This design was run with a modified .lib file in place of the original IHP SG13G2 PDK's. Gate delays, capacitances and power were changed (see the excerpt below), so these are not the results of the original IHP SG13G2. The PDK's .lef, .gds and wire RC files are unchanged.

$ cat src/rtl/lcd_serial_rx.sv
// Three-wire LCD bus receiver: oversampled SCK/SDA/CS_N, MSB-first word assembly, FIFO readable over Avalon-MM.
// Define LCD_RX_IRQ_EN to add the IRQ_EN control bit and the registered irq output.
module lcd_serial_rx #(
    parameter int DATA_W     = 8,
    parameter int FIFO_DEPTH = 4
) (
    input  logic        clk,
    input  logic        reset,
    input  logic [1:0]  address,
    input  logic        chipselect,
    input  logic        read_n,
    input  logic        write_n,
    input  logic [7:0]  writedata,
    output logic [15:0] readdata,
    input  logic        sck_in,
    input  logic        sda_in,
    input  logic        cs_n_in
`ifdef LCD_RX_IRQ_EN
    ,
    output logic        irq
`endif
);

    localparam int AW = $clog2(FIFO_DEPTH);
    localparam int LW = AW + 1;
    localparam int CW = (DATA_W > 1) ? $clog2(DATA_W) : 1;

    logic [2:0] sckSync_q, sdaSync_q, csSync_q;
    logic       sckRise_q, csFall_q, csRise_q, csLow_q, sdaBit_q;

    logic [CW-1:0]     bitCnt_q, bitCnt_d;
    logic [DATA_W-1:0] shift_q, shift_d, shiftNext;
    logic              lastBit, push;

    logic [DATA_W-1:0] mem_q [FIFO_DEPTH];
    logic [AW-1:0]     wrPtr_q, rdPtr_q;
    logic [LW-1:0]     level_q, level_d;
    logic              full, pop, accept, ctrlWr;
    logic              overrun_q, overrun_d, frameErr_q, frameErr_d;
    logic              irqEn;

    // Bits [1] are the synchronized lines, bits [2] the previous value; edge pulses are registered once more
    always_ff @(posedge clk or posedge reset) begin
        if (reset) begin
            sckSync_q <= 3'b000;
            sdaSync_q <= 3'b000;
            csSync_q  <= 3'b111;
            sckRise_q <= 1'b0;
            csFall_q  <= 1'b0;
            csRise_q  <= 1'b0;
            csLow_q   <= 1'b0;
            sdaBit_q  <= 1'b0;
        end else begin
            sckSync_q <= {sckSync_q[1:0], sck_in};
            sdaSync_q <= {sdaSync_q[1:0], sda_in};
            csSync_q  <= {csSync_q[1:0], cs_n_in};
            sckRise_q <= sckSync_q[1] & ~sckSync_q[2];
            csFall_q  <= ~csSync_q[1] & csSync_q[2];
            csRise_q  <= csSync_q[1] & ~csSync_q[2];
            csLow_q   <= ~csSync_q[1];
            sdaBit_q  <= sdaSync_q[1];
        end
    end

    assign lastBit   = (bitCnt_q == CW'(DATA_W - 1));
    assign shiftNext = (shift_q << 1) | DATA_W'(sdaBit_q);
    assign push      = sckRise_q & csLow_q & lastBit;

    always_comb begin
        bitCnt_d = bitCnt_q;
        shift_d  = shift_q;
        if (csFall_q) begin
            bitCnt_d = '0;
            shift_d  = '0;
        end else if (csRise_q) begin
            bitCnt_d = '0;
        end else if (sckRise_q && csLow_q) begin
            shift_d  = shiftNext;
            bitCnt_d = lastBit ? '0 : bitCnt_q + CW'(1);
        end
    end

    assign full   = (level_q == LW'(FIFO_DEPTH));
    assign pop    = chipselect & ~read_n & (address == 2'd0) & (level_q != '0);
    assign accept = push & (~full | pop);
    assign ctrlWr = chipselect & ~write_n & (address == 2'd2);

    // A set in the same cycle as a clear wins
    always_comb begin
        level_d = level_q;
        case ({accept, pop})
            2'b10:   level_d = level_q + LW'(1);
            2'b01:   level_d = level_q - LW'(1);
            default: level_d = level_q;
        endcase
        overrun_d  = (push & full & ~pop) | (overrun_q & ~(ctrlWr & writedata[2]));
        frameErr_d = (csRise_q & (bitCnt_q != '0)) | (frameErr_q & ~(ctrlWr & writedata[3]));
    end

    always_ff @(posedge clk or posedge reset) begin
        if (reset) begin
            bitCnt_q   <= '0;
            shift_q    <= '0;
            wrPtr_q    <= '0;
            rdPtr_q    <= '0;
            level_q    <= '0;
            overrun_q  <= 1'b0;
            frameErr_q <= 1'b0;
        end else begin
            bitCnt_q   <= bitCnt_d;
            shift_q    <= shift_d;
            level_q    <= level_d;
            overrun_q  <= overrun_d;
            frameErr_q <= frameErr_d;
            if (accept) wrPtr_q <= wrPtr_q + AW'(1);
            if (pop)    rdPtr_q <= rdPtr_q + AW'(1);
        end
    end

    always_ff @(posedge clk) begin
        if (accept) mem_q[wrPtr_q] <= shiftNext;
    end

`ifdef LCD_RX_IRQ_EN
    logic irqEn_q, irqEn_d, irq_q;

    assign irqEn_d = ctrlWr ? writedata[0] : irqEn_q;

    // irq follows next-state flags so it rises on the same edge the word lands
    always_ff @(posedge clk or posedge reset) begin
        if (reset) begin
            irqEn_q <= 1'b0;
            irq_q   <= 1'b0;
        end else begin
            irqEn_q <= irqEn_d;
            irq_q   <= irqEn_d & ((level_d != '0) | overrun_d | frameErr_d);
        end
    end

    assign irqEn = irqEn_q;
    assign irq   = irq_q;

    logic unusedWriteBits;
    assign unusedWriteBits = ^{writedata[7:4], writedata[1]};
`else
    assign irqEn = 1'b0;

    logic unusedWriteBits;
    assign unusedWriteBits = ^{writedata[7:4], writedata[1:0]};
`endif

    always_comb begin
        readdata = '0;
        case (address)
            2'd0: if (level_q != '0) readdata = 16'(mem_q[rdPtr_q]);
            2'd1: begin
                readdata[0]    = (level_q != '0);
                readdata[1]    = full;
                readdata[2]    = overrun_q;
                readdata[3]    = frameErr_q;
                readdata[4]    = irqEn;
                readdata[12:8] = 5'(level_q);
            end
            default: readdata = '0;
        endcase
    end

endmodule
$ cat config.mk
export PLATFORM = ihp-sg13g2
export DESIGN_NAME = lcd_serial_rx
export DESIGN_NICKNAME = d
export VERILOG_FILES = /design/src/rtl/lcd_serial_rx.sv
export SDC_FILE = /design/constraint.sdc
export NUM_CORES = 1
export LEC_CHECK = 0
export BUFFER_PORTS_ARGS = -buffer_cell sg13g2_buf_1
export CAP_MARGIN = 20
export CORE_UTILIZATION = 52
export DETAILED_ROUTE_END_ITERATION = 12
export LIB_FILES = /design/modified/sg13g2_stdcell_typ_1p20V_25C.lib
export PLACE_DENSITY_LB_ADDON = 0.12
export REMOVE_ABC_BUFFERS = 1
export SKIP_CTS_REPAIR_TIMING = 1
export SLEW_MARGIN = 15
export SYNTH_ARGS = -nofsm -noshare
export SYNTH_HDL_FRONTEND = slang
export SYNTH_SLANG_ARGS = --single-unit
$ cat constraint.sdc
create_clock -name clk -period 1.6 [get_ports clk]
set_clock_uncertainty 0.1 [all_clocks]
set_input_delay 0.32 -clock clk [delete_from_list [all_inputs] [get_ports clk]]
set_output_delay 0.32 -clock clk [all_outputs]
set_load 0.005 [all_outputs]
$ cat ihp-sg13g2_excerpts/config.mk
# Some lines of ihp-sg13g2/config.mk
# A value set with ?= is a default, which the design's own settings replace.
export DONT_USE_CELLS += \
sg13g2_lgcp_1 \
sg13g2_sighold \
sg13g2_slgcp_1 \
sg13g2_dfrbp_2
export MIN_ROUTING_LAYER    ?= Metal2
export MAX_ROUTING_LAYER    ?= Metal5
$ cat ihp-sg13g2_excerpts/tech.lef
# Some lines of ihp-sg13g2/lef/sg13g2_tech.lef
LAYER Metal1
  TYPE ROUTING ;
  DIRECTION HORIZONTAL ;
  PITCH 0.42 ;
  WIDTH 0.16 ;
END Metal1
LAYER Metal2
  TYPE ROUTING ;
  DIRECTION VERTICAL ;
  PITCH 0.48 ;
  WIDTH 0.20 ;
END Metal2
LAYER Metal3
  TYPE ROUTING ;
  DIRECTION HORIZONTAL ;
  PITCH 0.42 ;
  WIDTH 0.20 ;
END Metal3
LAYER Metal4
  TYPE ROUTING ;
  DIRECTION VERTICAL ;
  PITCH 0.48 ;
  WIDTH 0.20 ;
END Metal4
LAYER Metal5
  TYPE ROUTING ;
  DIRECTION HORIZONTAL ;
  PITCH 0.42 ;
  WIDTH 0.20 ;
END Metal5
# Some lines of ihp-sg13g2/lef/sg13g2_stdcell.lef
SITE CoreSite
  CLASS CORE ;
  SIZE 0.48 BY 3.78 ;
END CoreSite
$ cat ihp-sg13g2_excerpts/setRC.tcl
# Some lines of ihp-sg13g2/setRC.tcl
# Resistance in kohm and capacitance in pF, per um of wire. Final timing uses extracted values instead.
set_layer_rc -layer Metal2 -resistance 2.53519E-03 -capacitance 1.69121E-04
set_layer_rc -layer Metal3 -resistance 1.54329E-03 -capacitance 1.82832E-04
set_layer_rc -layer Metal4 -resistance 6.31424E-04 -capacitance 1.66454E-04
set_layer_rc -layer Metal5 -resistance 6.84051E-04 -capacitance 8.57431E-05
set_wire_rc -signal -resistance 2.07259E-03 -capacitance 1.73072E-04
set_wire_rc -clock -resistance 2.48603E-03 -capacitance 1.44812E-04
$ cat ihp-sg13g2_excerpts/modified/cells.lib
/* modified .lib: these are not the original PDK's values */
/* Excerpt of the modified library that the flow read. It holds, for a selection of cell families,
   the type with the most total area after synthesis of the first run. It also covers part of the
   worst setup path after layout of the first run. Delay tables are given for some arcs of that
   path, cut to the rows and columns near its slews and loads. Of an arc's conditions, only those
   that set its delay on the path are kept. The other tables are samples, cut to their first index
   points. Other cells, attributes and tables are omitted. */
/* /design/modified/sg13g2_stdcell_typ_1p20V_25C.lib (modified) */
library (sg13g2_stdcell_typ_1p20V_25C) {
  delay_model : table_lookup;
  capacitive_load_unit (1,pf);
  leakage_power_unit : "1pW";
  time_unit : "1ns";
  voltage_unit : "1V";
  input_threshold_pct_fall : 50;
  input_threshold_pct_rise : 50;
  nom_voltage : 1.2;
  output_threshold_pct_fall : 50;
  output_threshold_pct_rise : 50;
  slew_lower_threshold_pct_fall : 20;
  slew_lower_threshold_pct_rise : 20;
  slew_upper_threshold_pct_fall : 80;
  slew_upper_threshold_pct_rise : 80;
  power_lut_template (POWER_7x7ds1) {
    variable_1 : input_transition_time;
    variable_2 : total_output_net_capacitance;
  }
  lu_table_template (TIMING_DELAY_7x7ds1) {
    variable_1 : input_net_transition;
    variable_2 : total_output_net_capacitance;
  }
  power_lut_template (passive_POWER_7x1ds1) {
    variable_1 : input_transition_time;
  }
  cell (sg13g2_a21oi_1) {
    area : 9.072;
    cell_leakage_power : 80.1339;
    pin (Y) {
      direction : "output";
      function : "!((A1*A2)+B1)";
      timing () {
        related_pin : "B1";
        timing_sense : negative_unate;
        timing_type : combinational;
        when : "(A1 * !A2)";
        cell_rise (TIMING_DELAY_7x7ds1) {
          index_1 ("0.0186, 0.0966");
          index_2 ("0.001, 0.0234");
          values ( \
            "0.0566423, 0.227689", \
            "0.091487, 0.272792" \
          );
        }
      }
    }
    pin (A1) {
      direction : "input";
      capacitance : 0.00319476;
      rise_capacitance : 0.00316508;
      fall_capacitance : 0.00322444;
    }
    pin (A2) {
      direction : "input";
      capacitance : 0.00323246;
      rise_capacitance : 0.00328157;
      fall_capacitance : 0.00318335;
    }
    pin (B1) {
      direction : "input";
      capacitance : 0.00305099;
      rise_capacitance : 0.00312573;
      fall_capacitance : 0.00297626;
    }
  }
  cell (sg13g2_and2_1) {
    area : 9.072;
    cell_leakage_power : 110.088;
    pin (X) {
      direction : "output";
      function : "(A*B)";
      timing () {
        related_pin : "A";
        timing_sense : positive_unate;
        timing_type : combinational;
        cell_rise (TIMING_DELAY_7x7ds1) {
          index_1 ("0.0186, 0.0966, 0.174");
          index_2 ("0.001, 0.0234, 0.039");
          values ( \
            "0.0888387, 0.18101, 0.239572", \
            "0.131973, 0.225448, 0.283908", \
            "0.160279, 0.254861, 0.313624" \
          );
        }
      }
    }
    pin (A) {
      direction : "input";
      capacitance : 0.00254256;
      rise_capacitance : 0.00254437;
      fall_capacitance : 0.00254074;
    }
    pin (B) {
      direction : "input";
      capacitance : 0.00253612;
      rise_capacitance : 0.0025895;
      fall_capacitance : 0.00248274;
    }
  }
  cell (sg13g2_buf_1) {
    area : 7.2576;
    pin (X) {
      direction : "output";
      function : "A";
      timing () {
        related_pin : "A";
        timing_sense : positive_unate;
        timing_type : combinational;
        cell_fall (TIMING_DELAY_7x7ds1) {
          index_1 ("0.0186, 0.0966, 0.174");
          index_2 ("0.001, 0.0234, 0.039");
          values ( \
            "0.0806284, 0.165073, 0.218444", \
            "0.130786, 0.217468, 0.27094", \
            "0.161294, 0.2501, 0.303739" \
          );
        }
      }
    }
    pin (A) {
      direction : "input";
      capacitance : 0.00228602;
      rise_capacitance : 0.00231566;
      fall_capacitance : 0.00225639;
    }
  }
  cell (sg13g2_buf_8) {
    area : 23.5872;
    cell_leakage_power : 256.295;
    pin (X) {
      direction : "output";
      function : "A";
    }
    pin (A) {
      direction : "input";
      capacitance : 0.00865144;
      rise_capacitance : 0.00879594;
      fall_capacitance : 0.00850695;
    }
  }
  cell (sg13g2_dfrbpq_1) {
    area : 48.9888;
    cell_leakage_power : 382.887;
    pin (Q) {
      direction : "output";
      function : "IQ";
    }
    pin (CLK) {
      direction : "input";
      capacitance : 0.00199417;
      rise_capacitance : 0.00213793;
      fall_capacitance : 0.00182645;
      internal_power () {
        rise_power (passive_POWER_7x1ds1) {
          index_1 ("0.0186, 0.0966, 0.174");
          values ( \
            "0.0100526, 0.00970106, 0.00972508" \
          );
        }
      }
    }
    pin (D) {
      direction : "input";
      capacitance : 0.00102213;
      rise_capacitance : 0.00101486;
      fall_capacitance : 0.0010294;
    }
    pin (RESET_B) {
      direction : "input";
      capacitance : 0.0036624;
      rise_capacitance : 0.00366954;
      fall_capacitance : 0.00365643;
    }
    ff (IQ,IQN) {
      clear : "RESET_B'";
      clocked_on : "CLK";
      next_state : "D";
    }
  }
  cell (sg13g2_dfrbpq_2) {
    area : 50.8032;
    pin (Q) {
      direction : "output";
      function : "IQ";
      timing () {
        related_pin : "CLK";
        timing_sense : non_unate;
        timing_type : rising_edge;
        cell_rise (TIMING_DELAY_7x7ds1) {
          index_1 ("0.0186, 0.0966, 0.174");
          index_2 ("0.001, 0.0468, 0.078");
          values ( \
            "0.142357, 0.203358, 0.240383", \
            "0.174274, 0.235267, 0.272264", \
            "0.196108, 0.257088, 0.29405" \
          );
        }
      }
    }
    pin (CLK) {
      direction : "input";
      capacitance : 0.00200092;
      rise_capacitance : 0.00214493;
      fall_capacitance : 0.00183291;
    }
    pin (D) {
      direction : "input";
      capacitance : 0.00102476;
      rise_capacitance : 0.0010176;
      fall_capacitance : 0.00103193;
    }
    pin (RESET_B) {
      direction : "input";
      capacitance : 0.00369412;
      rise_capacitance : 0.00370158;
      fall_capacitance : 0.0036879;
    }
    ff (IQ,IQN) {
      clear : "RESET_B'";
      clocked_on : "CLK";
      next_state : "D";
    }
  }
  cell (sg13g2_inv_1) {
    area : 5.4432;
    cell_leakage_power : 23.9412;
    pin (Y) {
      direction : "output";
      function : "!(A)";
      timing () {
        related_pin : "A";
        timing_sense : negative_unate;
        timing_type : combinational;
        cell_rise (TIMING_DELAY_7x7ds1) {
          index_1 ("0.0186, 0.0966, 0.174");
          index_2 ("0.001, 0.0234, 0.039");
          values ( \
            "0.0259115, 0.10697, 0.161453", \
            "0.0501901, 0.160498, 0.217151", \
            "0.0623187, 0.202898, 0.266159" \
          );
        }
      }
    }
    pin (A) {
      direction : "input";
      capacitance : 0.00298215;
      rise_capacitance : 0.00303597;
      fall_capacitance : 0.00292834;
    }
  }
  cell (sg13g2_mux2_1) {
    area : 18.144;
    cell_leakage_power : 108.389;
    pin (X) {
      direction : "output";
      function : "(!S*A0)+(S*A1)";
      internal_power () {
        related_pin : "S";
        rise_power (POWER_7x7ds1) {
          index_1 ("0.0186, 0.0966");
          index_2 ("0.001, 0.0234, 0.039");
          values ( \
            "0.0106198, 0.0110651, 0.0110973", \
            "0.010513, 0.0109357, 0.011004" \
          );
        }
      }
    }
    pin (A0) {
      direction : "input";
      capacitance : 0.00294738;
      rise_capacitance : 0.00299239;
      fall_capacitance : 0.00290236;
    }
    pin (A1) {
      direction : "input";
      capacitance : 0.00305769;
      rise_capacitance : 0.00310251;
      fall_capacitance : 0.00301286;
    }
    pin (S) {
      direction : "input";
      capacitance : 0.00535333;
      rise_capacitance : 0.00540239;
      fall_capacitance : 0.00530427;
    }
  }
  cell (sg13g2_mux4_1) {
    area : 38.1024;
    pin (X) {
      direction : "output";
      function : "(A0*(!S0*!S1))+(A1*(S0*!S1))+(A2*(!S0*S1))+(A3*(S0*S1))";
      timing () {
        related_pin : "S0";
        timing_sense : negative_unate;
        timing_type : combinational;
        when : "(A2 * !A3 * S1)";
        cell_fall (TIMING_DELAY_7x7ds1) {
          index_1 ("0.0966, 0.174, 0.3294");
          index_2 ("0.001, 0.0234, 0.039");
          values ( \
            "0.321166, 0.431866, 0.487124", \
            "0.355768, 0.466348, 0.521006", \
            "0.406682, 0.517, 0.571435" \
          );
        }
      }
    }
    pin (A0) {
      direction : "input";
      capacitance : 0.00294934;
      rise_capacitance : 0.00299543;
      fall_capacitance : 0.00290326;
    }
    pin (A1) {
      direction : "input";
      capacitance : 0.00292532;
      rise_capacitance : 0.00296858;
      fall_capacitance : 0.00288208;
    }
    pin (A2) {
      direction : "input";
      capacitance : 0.00294791;
      rise_capacitance : 0.00299217;
      fall_capacitance : 0.00290366;
    }
    pin (A3) {
      direction : "input";
      capacitance : 0.00301338;
      rise_capacitance : 0.00305639;
      fall_capacitance : 0.00297035;
    }
    pin (S0) {
      direction : "input";
      capacitance : 0.00874371;
      rise_capacitance : 0.0104205;
      fall_capacitance : 0.00706691;
    }
    pin (S1) {
      direction : "input";
      capacitance : 0.00531913;
      rise_capacitance : 0.0053777;
      fall_capacitance : 0.00526057;
    }
  }
  cell (sg13g2_nand2_1) {
    area : 7.2576;
    cell_leakage_power : 42.2477;
    pin (Y) {
      direction : "output";
      function : "!(A*B)";
      timing () {
        related_pin : "A";
        timing_sense : negative_unate;
        timing_type : combinational;
        cell_rise (TIMING_DELAY_7x7ds1) {
          index_1 ("0.0186, 0.0966, 0.174");
          index_2 ("0.001, 0.0234, 0.039");
          values ( \
            "0.0274888, 0.105101, 0.157416", \
            "0.0528838, 0.156711, 0.210892", \
            "0.065557, 0.197603, 0.258255" \
          );
        }
      }
      internal_power () {
        related_pin : "B";
        rise_power (POWER_7x7ds1) {
          index_1 ("0.0186, 0.0966, 0.174");
          index_2 ("0.001, 0.0234, 0.039");
          values ( \
            "0.00187979, 0.00202197, 0.00199818", \
            "0.00173278, 0.00189078, 0.00189579", \
            "0.00184489, 0.00183136, 0.00186712" \
          );
        }
      }
    }
    pin (A) {
      direction : "input";
      capacitance : 0.00297251;
      rise_capacitance : 0.00301547;
      fall_capacitance : 0.00292955;
    }
    pin (B) {
      direction : "input";
      capacitance : 0.00306746;
      rise_capacitance : 0.00318891;
      fall_capacitance : 0.00294601;
    }
  }
  cell (sg13g2_nor2b_1) {
    area : 9.072;
    pin (Y) {
      direction : "output";
      function : "!(A+!B_N)";
      timing () {
        related_pin : "B_N";
        timing_sense : positive_unate;
        timing_type : combinational;
        cell_fall (TIMING_DELAY_7x7ds1) {
          index_1 ("0.0186, 0.0966");
          index_2 ("0.001, 0.0234");
          values ( \
            "0.055393, 0.106144", \
            "0.0867844, 0.138645" \
          );
        }
      }
    }
    pin (A) {
      direction : "input";
      capacitance : 0.00242649;
      rise_capacitance : 0.00248783;
      fall_capacitance : 0.00236515;
    }
    pin (B_N) {
      direction : "input";
      capacitance : 0.00188072;
      rise_capacitance : 0.00190579;
      fall_capacitance : 0.00185566;
    }
  }
  cell (sg13g2_nor3_1) {
    area : 9.072;
    cell_leakage_power : 65.608;
    pin (Y) {
      direction : "output";
      function : "!(A+B+C)";
      timing () {
        related_pin : "C";
        timing_sense : negative_unate;
        timing_type : combinational;
        cell_fall (TIMING_DELAY_7x7ds1) {
          index_1 ("0.0186, 0.0966, 0.174");
          index_2 ("0.001, 0.0234");
          values ( \
            "0.0224323, 0.0689086", \
            "0.044578, 0.112276", \
            "0.0562217, 0.14456" \
          );
        }
      }
    }
    pin (A) {
      direction : "input";
      capacitance : 0.00249911;
      rise_capacitance : 0.00246521;
      fall_capacitance : 0.00253301;
    }
    pin (B) {
      direction : "input";
      capacitance : 0.00250848;
      rise_capacitance : 0.0025005;
      fall_capacitance : 0.00251646;
    }
    pin (C) {
      direction : "input";
      capacitance : 0.00240597;
      rise_capacitance : 0.00247023;
      fall_capacitance : 0.00234171;
    }
  }
  cell (sg13g2_o21ai_1) {
    area : 9.072;
    cell_leakage_power : 78.5168;
    pin (Y) {
      direction : "output";
      function : "!((A1+A2)*B1)";
      timing () {
        related_pin : "A1";
        timing_sense : negative_unate;
        timing_type : combinational;
        cell_rise (TIMING_DELAY_7x7ds1) {
          index_1 ("0.0186, 0.0966, 0.174");
          index_2 ("0.001, 0.0234, 0.039");
          values ( \
            "0.0909044, 0.304133, 0.450138", \
            "0.129674, 0.348204, 0.494594", \
            "0.154882, 0.38592, 0.532847" \
          );
        }
      }
    }
    pin (A1) {
      direction : "input";
      capacitance : 0.00337155;
      rise_capacitance : 0.00346418;
      fall_capacitance : 0.00327892;
    }
    pin (A2) {
      direction : "input";
      capacitance : 0.0033406;
      rise_capacitance : 0.00352754;
      fall_capacitance : 0.00315366;
    }
    pin (B1) {
      direction : "input";
      capacitance : 0.00320963;
      rise_capacitance : 0.00329962;
      fall_capacitance : 0.00311964;
    }
  }
  cell (sg13g2_tiehi) {
    area : 7.2576;
    cell_leakage_power : 23.2264;
    pin (L_HI) {
      direction : "output";
      function : "1";
    }
  }
  cell (sg13g2_xnor2_1) {
    area : 14.5152;
    cell_leakage_power : 105.174;
    pin (Y) {
      direction : "output";
      function : "!(A^B)";
      timing () {
        related_pin : "A";
        timing_sense : non_unate;
        timing_type : combinational;
        cell_rise (TIMING_DELAY_7x7ds1) {
          index_1 ("0.0186, 0.0966");
          index_2 ("0.001, 0.0234, 0.039");
          values ( \
            "0.0674512, 0.231155, 0.34267", \
            "0.101603, 0.271043, 0.38301" \
          );
        }
      }
    }
    pin (A) {
      direction : "input";
      capacitance : 0.00477852;
      rise_capacitance : 0.00480673;
      fall_capacitance : 0.00475031;
    }
    pin (B) {
      direction : "input";
      capacitance : 0.00432506;
      rise_capacitance : 0.00434317;
      fall_capacitance : 0.00430696;
    }
  }
}
(results with the modified .lib)
Cells and area after synthesis of the first run, for the excerpt's cell types
{ "synth_cells_by_type": {"columns": ["cell", "n", "total_area_um2"], "rows": [
  ["dfrbpq_1", 64, 3135.3],
  ["mux2_1", 32, 580.6],
  ["mux4_1", 8, 304.8],
  ["nand2_1", 21, 152.4],
  ["buf_8", 4, 94.3],
  ["a21oi_1", 10, 90.7],
  ["and2_1", 9, 81.6],
  ["nor3_1", 9, 81.6],
  ["nor2b_1", 8, 72.6],
  ["xnor2_1", 5, 72.6],
  ["buf_1", 9, 65.3],
  ["inv_1", 10, 54.4],
  ["o21ai_1", 5, 45.4],
  ["tiehi", 1, 7.3],
  ["types not in the excerpt (12)", 31, 333.7],
  ["total", 226, 5172.7]
]} }

Cell delays on the worst setup path of the routed design of the first run
Extracted parasitics: loads include the wires, and delays are computed at the effective capacitance, not at the whole load.
{ "layout_launch": {"path_type": "register to output", "launch_clock_arrival_ns": 0.5342} }
{ "layout_path_arcs": {"columns": ["cell", "arc", "edges", "input_wire_delay_ns", "in_slew_ns", "load_cap_pF", "cell_delay_ns", "out_arrival_ns"], "rows": [
  ["dfrbpq_2", "CLK->Q", "rise->rise", 0.0000, 0.0515, 0.0644, 0.2372, 0.7714],
  ["mux4_1", "S0->X", "rise->fall", 0.0008, 0.1166, 0.0087, 0.3680, 1.1402],
  ["nor2b_1", "B_N->Y", "fall->fall", 0.0001, 0.0747, 0.0033, 0.0832, 1.2235],
  ["a21oi_1", "B1->Y", "fall->rise", 0.0000, 0.0266, 0.0035, 0.0796, 1.3031],
  ["nor3_1", "C->Y", "rise->fall", 0.0000, 0.0754, 0.0032, 0.0448, 1.3480],
  ["buf_1", "A->X", "fall->fall", 0.0000, 0.0440, 0.0084, 0.1249, 1.4729]
]} }
{ "layout_capture": {"arrival_time_ns": 1.4730, "required_ns": 1.1800, "setup_slack_ns": -0.2930} }

(results with the modified .lib)
==> run_results.csv, run 1 <==
group,metric,value,unit
outcome,status,"finished with violations",
outcome,violations,"max-fanout violations, negative setup slack",
sta,final_hold_viol_count,0,
clock_network,clkTransAtPathRegs,0.05,ns
final_layout,diodes,0,
synth,avgSynthCellArea,22.9,sq um
global_routing,grt_pass1_wl,11.8,mm
critical_path,critical_path_arrival,1.47,ns
drt,firstDrtPassIters,4,
synth,synth_cells,226,
sta,setup_viol,8,
critical_path,ff2ff_path_depth,6,
global_routing,grt_max_degree,17,
hold_path,hold_class,"primary input to flop",
drt,first_iter_violations,113,
global_routing,grt_pass1_vias,1879,
floorplanning,die_area,18200,sq um
floorplanning,fp.dieH,135,um
global_routing,grt.overflow.total,0,
sta,min_period,1.89,ns
floorplanning,start_util,53.0,%
clock_network,cts_buffers,17,
drt,drc,0,
global_routing,grt.total_usage,6.14,%
power_and_ir_drop,power_frac_clock,39.2,%
power_and_ir_drop,p_int,3130,uW
clock_network,cts_tree,"built",
critical_path,slowest_delay,0.37,ns
drt,wl_per_cell,23.7,um
floorplanning,fp.coreArea,9770,sq um
clock_network,cts_max_level,4,
sta,rsz0062_at_grt,"true",
clock_network,clock_path_buffers,2,
final_layout,area_growth,20.9,%
placement,dp_hpwl,5.39,mm
power_and_ir_drop,powerDensity,572,nW/um^2
clock_network,cts-root-buf,"buf_4",
power_and_ir_drop,power.switching,445,uW
placement,dp_slack,-0.143,ns
sta,timing.final.crit_share,118,%
sta,timing.fmax,528,MHz
power_and_ir_drop,peakVddDrop,0.00446,V
power_and_ir_drop,swShare,12.4,%
critical_path,endpoint_kind,"primary output",
drt,vias_per_cell,5.70,
drt,num_vias,1846,
power_and_ir_drop,leakagePower,0.116,uW
global_routing,antenna_found_initial,0,
critical_path,critPathSlowestCell,"mux4_1",
power_and_ir_drop,p_seq_share,56.1,%
synth,synth_seq_cells,64,
placement,port_buffers,22,
critical_path,worst-setup-path-type,"flop to primary output",
critical_path,critical_path_peak_fanout,7,
sta,slew_violations,0,
synth,seq_area_frac_synth,60.6,%
power_and_ir_drop,p_comb_share,4.7,%
floorplanning,tapCellCount,0,
critical_path,cp_data_required_time,1.18,ns
synth,syn_area,5170,sq um
sta,finalWorstSetupSlack,-0.293,ns
clock_network,worstSkewPairLatency,0.54,ns
drt,postRouteAntennaNets,0,
floorplanning,die_x,135,um
clock_network,cts_sinks,64,
final_layout,drive_above_1_share,12.7,%
job,max_cap_violations,0,
synth,ys_types,26,
hold_path,worstHoldPathCells,4,
final_layout,finalCoreUtilization,64.0,%
sta,worst_pin_slew,0.330,ns
floorplanning,num_rows,26,
placement,gp_congestion,0.455,
floorplanning,pin_count,34,
final_layout,nets,344,
synth,ys_warn_count,1,
critical_path,cp-start-kind,"flop",
critical_path,crit_chain,"mux4_1 -> nor2b_1 -> a21oi_1 -> nor3_1 -> buf_1",
sta,drv_fanout,1,
sta,slew_headroom,86.9,%
drt,wl,7.67,mm
state kept, by name, indices dropped and copies added (netlist names), 2 cells and up:
signal     flops
bitCnt_q       3
csSync_q       3
level_q        3
mem_q         32
rdPtr_q        2
sckSync_q      3
sdaSync_q      2
shift_q        7
wrPtr_q        2
Yosys cell counts, drive strengths merged:
cell type  number  share of area, %
a21oi          10               1.8
a22oi           3              0.63
and2           10               1.8
and4            1              0.32
buf            14               3.3
dfrbpq         64                61
inv            10               1.1
mux2           32                11
mux4            8               5.9
nand2          21               2.9
nand2b          1              0.18
nand3           5              0.88
nand3b          1              0.25
nand4           5               1.1
nor2            6              0.84
nor2b           8               1.4
nor3           12               2.5
o21ai           5              0.88
tiehi           1              0.14
tielo           1              0.14
xnor2           5               1.4
xor2            3              0.84
critical path, delay by kind of cell, from the launching register on:
| kind | cells | cell delay, ns |
|---|---|---|
| AOI/OAI and AO/OA | 1 | 0.08 |
| DFF | 1 | 0.24 |
| buffers and inverters | 1 | 0.12 |
| and+or+nand+nor | 2 | 0.12 |
| muxes | 1 | 0.37 |
layout by cell type, fill, tap and decap left out, types with 4 or more instances in the layout:
cell type and n:
nand4_1 5, nor3_1 7, nor3_2 5, nor2_1 6, buf_2 4, nand3_1 5
dfrbpq_1 59, xnor2_1 5, dlygate4sd3_1 4, and2_1 9, dfrbpq_2 5, buf_1 45
nor2b_1 7, mux2_1 32, tiehi 32, buf_8 21, inv_1 10, o21ai_1 5
tielo 5, nand2_1 21, mux4_1 8, a21oi_1 10
power groups by stage:
stage               logic (uW)  registers, uW  clock network, uW
floorplan                 90.4           2040                  0
global route               181           2010               1510
global placement           142           2030                  0
CTS                        144           2000               1430
finish                     168           2010               1400
detailed placement         144           2030                  0
path summary, 6_finish.rpt:
kind	from	to	slack, ns
max reg2reg	sckRise_q	mem_q[2][5]	0.10
min	writedata[3]	frameErr_q	0.03
min in group asynchronous	reset	wrPtr_q[1]	0.23
max in group asynchronous	reset	shift_q[6]	1.04
max	rdPtr_q[1]	readdata[1]	-0.29
min reg2reg	sdaSync_q[0]	sdaSync_q[1]	0.07
routing by layer:
layer | wire length (um) | GRT usage [%] | up-vias
Metal1 | - | - | 1001
Metal4 | 153 | 0 | 2
Metal2 | 4200 | 15.4 | 814
Metal3 | 3320 | 9.79 | 29
Metal5 | 2 | 0 | -
metrics by stage:
stage / hold WS, ns / TNS, ns / instances / total power (uW) / instance area [sq um]
after floorplan: 0.0543 / -1.17 / 247 / 2130 / 5260
after global placement: 0.0551 / -1.11 / 295 / 2180 / 5680
after detailed placement: 0.0549 / -2.66 / 295 / 2180 / 5680
after CTS: -0.240 / -3.21 / 312 / 3570 / 6070
after global routing: 0.0512 / -2.85 / 324 / 3690 / 6250
final: 0.0315 / -1.92 / 324 / 3570 / 6250
area by class of cell:
type	instances	area [sq um]
fill	474	3510
sequential	64	3140
multi-input combinational	136	1820
timing repair buffer	60	575
clock buffer	17	392
tie	37	269
inverter	10	54.4
cell families after synthesis:
group | Yosys count | share of synthesized area, %
flops | 64 | 60.6
buf+inv | 24 | 4.31
other cells | 2 | 0.281
simple gates | 70 | 12.2
compound gates | 18 | 3.26
xor+xnor | 8 | 2.24
mux | 40 | 17.1
Power figures use the tool's default switching activity.
==> inputs of run 2 (changes only) <==
Settings changed: CORE_UTILIZATION 52 to 60, PLACE_DENSITY from default to 0.85, PLACE_DENSITY_LB_ADDON 0.12 to default.
Clock period 1.6 ns to 2.32 ns, I/O delays scaled along.
(results with the modified .lib)
==> run_results.csv, run 2 (synthesis results as in run 1) <==
group,metric,value,unit
outcome,status,"finished with violations",
outcome,violations,"max-fanout violations",
global_routing,antenna_found_initial,0,
clock_network,cts_buffers,17,
sta,drv_fanout,1,
job,max_cap_violations,0,
floorplanning,die_area,16300,sq um
floorplanning,tapCellCount,0,
drt,wl_per_cell,23.7,um
sta,slew_violations,0,
power_and_ir_drop,peakVddDrop,0.00215,V
sta,worst_pin_slew,0.402,ns
global_routing,grt_max_degree,17,
sta,slew_headroom,84.0,%
final_layout,area_growth,16.2,%
sta,final_hold_viol_count,0,
global_routing,grt.overflow.total,0,
clock_network,cts-root-buf,"buf_4",
hold_path,hold_class,"flop to flop",
floorplanning,num_rows,24,
drt,postRouteAntennaNets,0,
critical_path,worst-setup-path-type,"flop to primary output",
sta,min_period,2.12,ns
floorplanning,die_x,128,um
critical_path,cp_data_required_time,1.76,ns
drt,first_iter_violations,95,
power_and_ir_drop,leakagePower,0.0885,uW
power_and_ir_drop,powerDensity,405,nW/um^2
clock_network,clkTransAtPathRegs,0.05,ns
clock_network,cts_max_level,4,
final_layout,diodes,0,
placement,dp_hpwl,5.22,mm
drt,wl,7.13,mm
drt,drc,0,
floorplanning,pin_count,34,
global_routing,grt_pass1_vias,1846,
drt,vias_per_cell,5.82,
floorplanning,fp.coreArea,8360,sq um
final_layout,fin_area,6010,sq um
drt,firstDrtPassIters,4,
placement,gp_congestion,0.469,
clock_network,cts_sinks,64,
critical_path,critical_path_peak_fanout,8,
global_routing,grt.total_usage,6.75,%
placement,port_buffers,22,
final_layout,largest-register,"mem_q",
final_layout,mostFrequentLayoutCells,"dfrbpq_1 (62), mux2_1 (32), tiehi (32)",
final_layout,fillers,343,
critical_path,critical_path_arrival,1.56,ns
sta,timing.final.crit_share,91.5,%
final_layout,reg_top3,"mem_q x32, shift_q x7",
sta,setup_viol,0,
power_and_ir_drop,p_total,2430,uW
clock_network,clock_path_buffers,2,
final_layout,nets,321,
clock_network,worstSkewPairLatency,0.54,ns
drt,num_vias,1751,
floorplanning,fp.dieH,128,um
critical_path,cp-start-kind,"flop",
placement,dpl_cell_area,5560,sq um
global_routing,grt_pass1_wl,11.5,mm
floorplanning,start_util,61.9,%
final_layout,largest_reg_flops,32,
clock_network,cts_tree,"built",
sta,rsz0062_at_grt,"false",
sta,timing.fmax,471,MHz
final_layout,drive_above_1_share,10.3,%
final_layout,layout_commonest_cell,"dfrbpq_1",
sta,finalSetupTns,0,ns
critical_path,endpoint_kind,"primary output",
[run 2: cell type report]
cell class,count,area (sq um),share of cell area (%)
sequential,64,3140,52.2
clock buffer,17,392,6.52
inverter,10,54.4,0.906
multi-input combinational,136,1810,30.1
tie,37,269,4.47
timing repair buffer,37,350,5.83
[run 2: path summary, 6_finish.rpt]
kind,start,to,slack [ns],depth (start not counted)
worst max-delay path,rdPtr_q[0],readdata[3],0.20,5
worst min-delay path,sckSync_q[0],sckSync_q[1],0.07,0
worst max register to register,csLow_q,mem_q[2][4],0.62,6
worst min register to register,sckSync_q[0],sckSync_q[1],0.07,0
max in group asynchronous,reset,sckRise_q,1.33,4
min in group asynchronous,reset,shift_q[4],0.22,2
[run 2: power by group]
part           internal, uW  total, uW  switching, uW
Combinational          58.6       87.8           29.2
Clock                   711        955            244
Sequential             1370       1390           20.2
Total                  2140       2430            293
[run 2: worst max-delay path, cell delays in order, from the launching register on]
cell	delay, ns
dfrbpq_2	0.27
buf_1	0.23
mux4_1	0.22
a22oi_1	0.12
inv_1	0.06
buf_1	0.12
[run 2: metal layers]
metal / part of all wire, % / global-route usage [%] / wire length [um] / vias to the layer above
Metal5: 0 / 0 / 0 / -
Metal4: 1.5 / 0 / 105 / 0
Metal3: 44 / 10.4 / 3140 / 21
Metal2: 54 / 17.4 / 3890 / 774
Metal1: - / - / - / 956
[run 2: stage by stage]
step	util, %	cells	setup slack, ns	hold slack, ns
2_1_floorplan	-	247	0.493	0.0543
3_3_place_gp	66.5	281	0.318	0.0549
3_5_place_dp	66.5	281	0.300	0.0563
4_1_cts	71.2	298	0.00680	-0.0944
5_1_grt	71.9	301	0.0185	0.0702
6_report	71.9	301	0.198	0.0667
==> inputs of run 3 (changes only) <==
Settings changed: CORE_ASPECT_RATIO from default to 1.75.
Clock period 2.32 ns to 2.75 ns, I/O delays scaled along.
(results with the modified .lib)
==> run_results.csv, run 3 (synthesis results as in run 1) <==
group,metric,value,unit
job,max_cap_violations,0,
final_layout,drive_above_1_share,7.74,%
sta,finalSetupTns,0,ns
power_and_ir_drop,peakVddDrop,0.00177,V
floorplanning,fp.dieH,158,um
power_and_ir_drop,leakagePower,0.0891,uW
floorplanning,die_x,105,um
critical_path,cp_data_required_time,2.10,ns
power_and_ir_drop,powerDensity,348,nW/um^2
critical_path,critical_path_arrival,1.85,ns
drt,wl_per_cell,25.2,um
sta,setup_viol,0,
critical_path,startpoint,"rdPtr_q[0]",
final_layout,diodes,0,
global_routing,grt.overflow.total,0,
floorplanning,tapCellCount,0,
clock_network,cts_sinks,64,
sta,worst_pin_slew,0.493,ns
clock_network,clock_path_buffers,2,
floorplanning,die_area,16600,sq um
floorplanning,num_rows,32,
sta,rsz0062_at_grt,"false",
clock_network,worstSkewPairLatency,0.54,ns
final_layout,largest-register,"mem_q",
outcome,status,"finished with violations",
drt,first_iter_violations,90,
critical_path,rr_startpoint,"csLow_q",
global_routing,grt.total_usage,7.07,%
final_layout,reg_top3,"mem_q x32, shift_q x7",
clock_network,cts_buffers,17,
hold_path,worstHoldPathCells,0,
final_layout,layout_commonest_cell,"dfrbpq_1",
hold_path,hold-path-endpoint,"sdaSync_q[1]",
critical_path,crit_chain,"buf_1 -> mux4_1 -> and2_1 -> buf_1",
clock_network,cts_max_level,4,
placement,gp_congestion,0.451,
sta,final_hold_viol_count,0,
placement,port_buffers,22,
final_layout,area_growth,14.4,%
final_layout,largest_reg_flops,32,
global_routing,antenna_found_initial,0,
hold_path,hold_start,"sdaSync_q[0]",
critical_path,worst-setup-path-type,"flop to primary output",
sta,slew_headroom,80.3,%
final_layout,nets,317,
hold_path,hold_class,"flop to flop",
placement,dpl_cell_area,5480,sq um
drt,wl,7.48,mm
drt,postRouteAntennaNets,0,
final_layout,fin_area,5920,sq um
sta,drv_fanout,1,
critical_path,critPathSlowestCell,"mux4_1",
critical_path,rrSetupSlack,0.80,ns
sta,whs,0.0679,ns
critical_path,crit_top_cell,"buf_1",
critical_path,ff2ff_path_depth,5,
outcome,violations,"max-fanout violations",
sta,slew_violations,0,
drt,drc,0,
global_routing,grt_max_degree,17,
power_and_ir_drop,p_total,2060,uW
sta,min_period,2.50,ns
critical_path,slowest_delay,0.41,ns
placement,dp_hpwl,5.34,mm
sta,timing.fmax,400,MHz
critical_path,rr_endpoint,"mem_q[2][5]",
floorplanning,pin_count,34,
floorplanning,start_util,61.4,%
placement,dp_slack,0.413,ns
drt,firstDrtPassIters,4,
drt,num_vias,1787,
final_layout,mostFrequentLayoutCells,"dfrbpq_1 (64), mux2_1 (32), tiehi (32)",
clock_network,cts-root-buf,"buf_4",
global_routing,grt_pass1_wl,12.1,mm
critical_path,endpoint_kind,"primary output",
drt,vias_per_cell,6.02,
critical_path,critical_path_peak_fanout,8,
clock_network,cts_tree,"built",
clock_network,clkTransAtPathRegs,0.05,ns
final_layout,fillers,376,
critical_path,cp-start-kind,"flop",
sta,timing.final.crit_share,91.0,%
floorplanning,fp.coreArea,8420,sq um
sta,finalWorstSetupSlack,0.247,ns
global_routing,grt_pass1_vias,1837,
## run 3: cell types whose count changed in the layout (fill, tap and decap cells not counted), sizes merged
| cell | delta |
|---|---|
| buf | -4 |
## run 3: stage by stage
stage | instances | utilization (%)
floorplan | 247 | -
global placement | 277 | 65.1
detailed placement | 277 | 65.1
CTS | 294 | 69.7
global route | 297 | 70.3
finish | 297 | 70.3
## run 3: worst max path at each step
stage / slack (ns) / depth (start not counted) / endpoint
after floorplan: 0.84 / 5 / mem_q[3][0]
final: 0.25 / 4 / readdata[6]
after global placement: 0.48 / 6 / mem_q[2][5]
after detailed placement: 0.41 / 6 / mem_q[2][1]
after CTS: 0.23 / 4 / readdata[6]
after global routing: 0.12 / 4 / readdata[6]
## run 3: power by group
part,switching (uW),internal [uW]
clock network,214,600
logic,26.5,49.5
registers,16.7,1160
total,257,1810
## run 3: final cells by class
cell class	count	area [sq um]	share of cell area (%)
clock buffers	17	392	6.62
inverters	10	54.4	0.920
repair buffers	33	269	4.54
flip-flops and latches	64	3140	53.0
multi-input cells	136	1800	30.4
tie cells	37	269	4.54
## run 3: worst max-delay path, delay by kind of cell (launching register included)
family	cells	cell delay, ns
AND/OR/NAND/NOR	1	0.12
multiplexers	1	0.41
flip-flops	1	0.32
buffers and inverters	2	0.46
## run 3: layer usage
metal / vias up / GRT usage [%] / routed length (um) / part of all wire [%]
Metal1: 952 / - / - / -
Metal5: - / 0 / 0 / 0
Metal2: 803 / 20.4 / 4510 / 60
Metal3: 32 / 9.23 / 2820 / 38
Metal4: 0 / 0.119 / 150 / 2.0
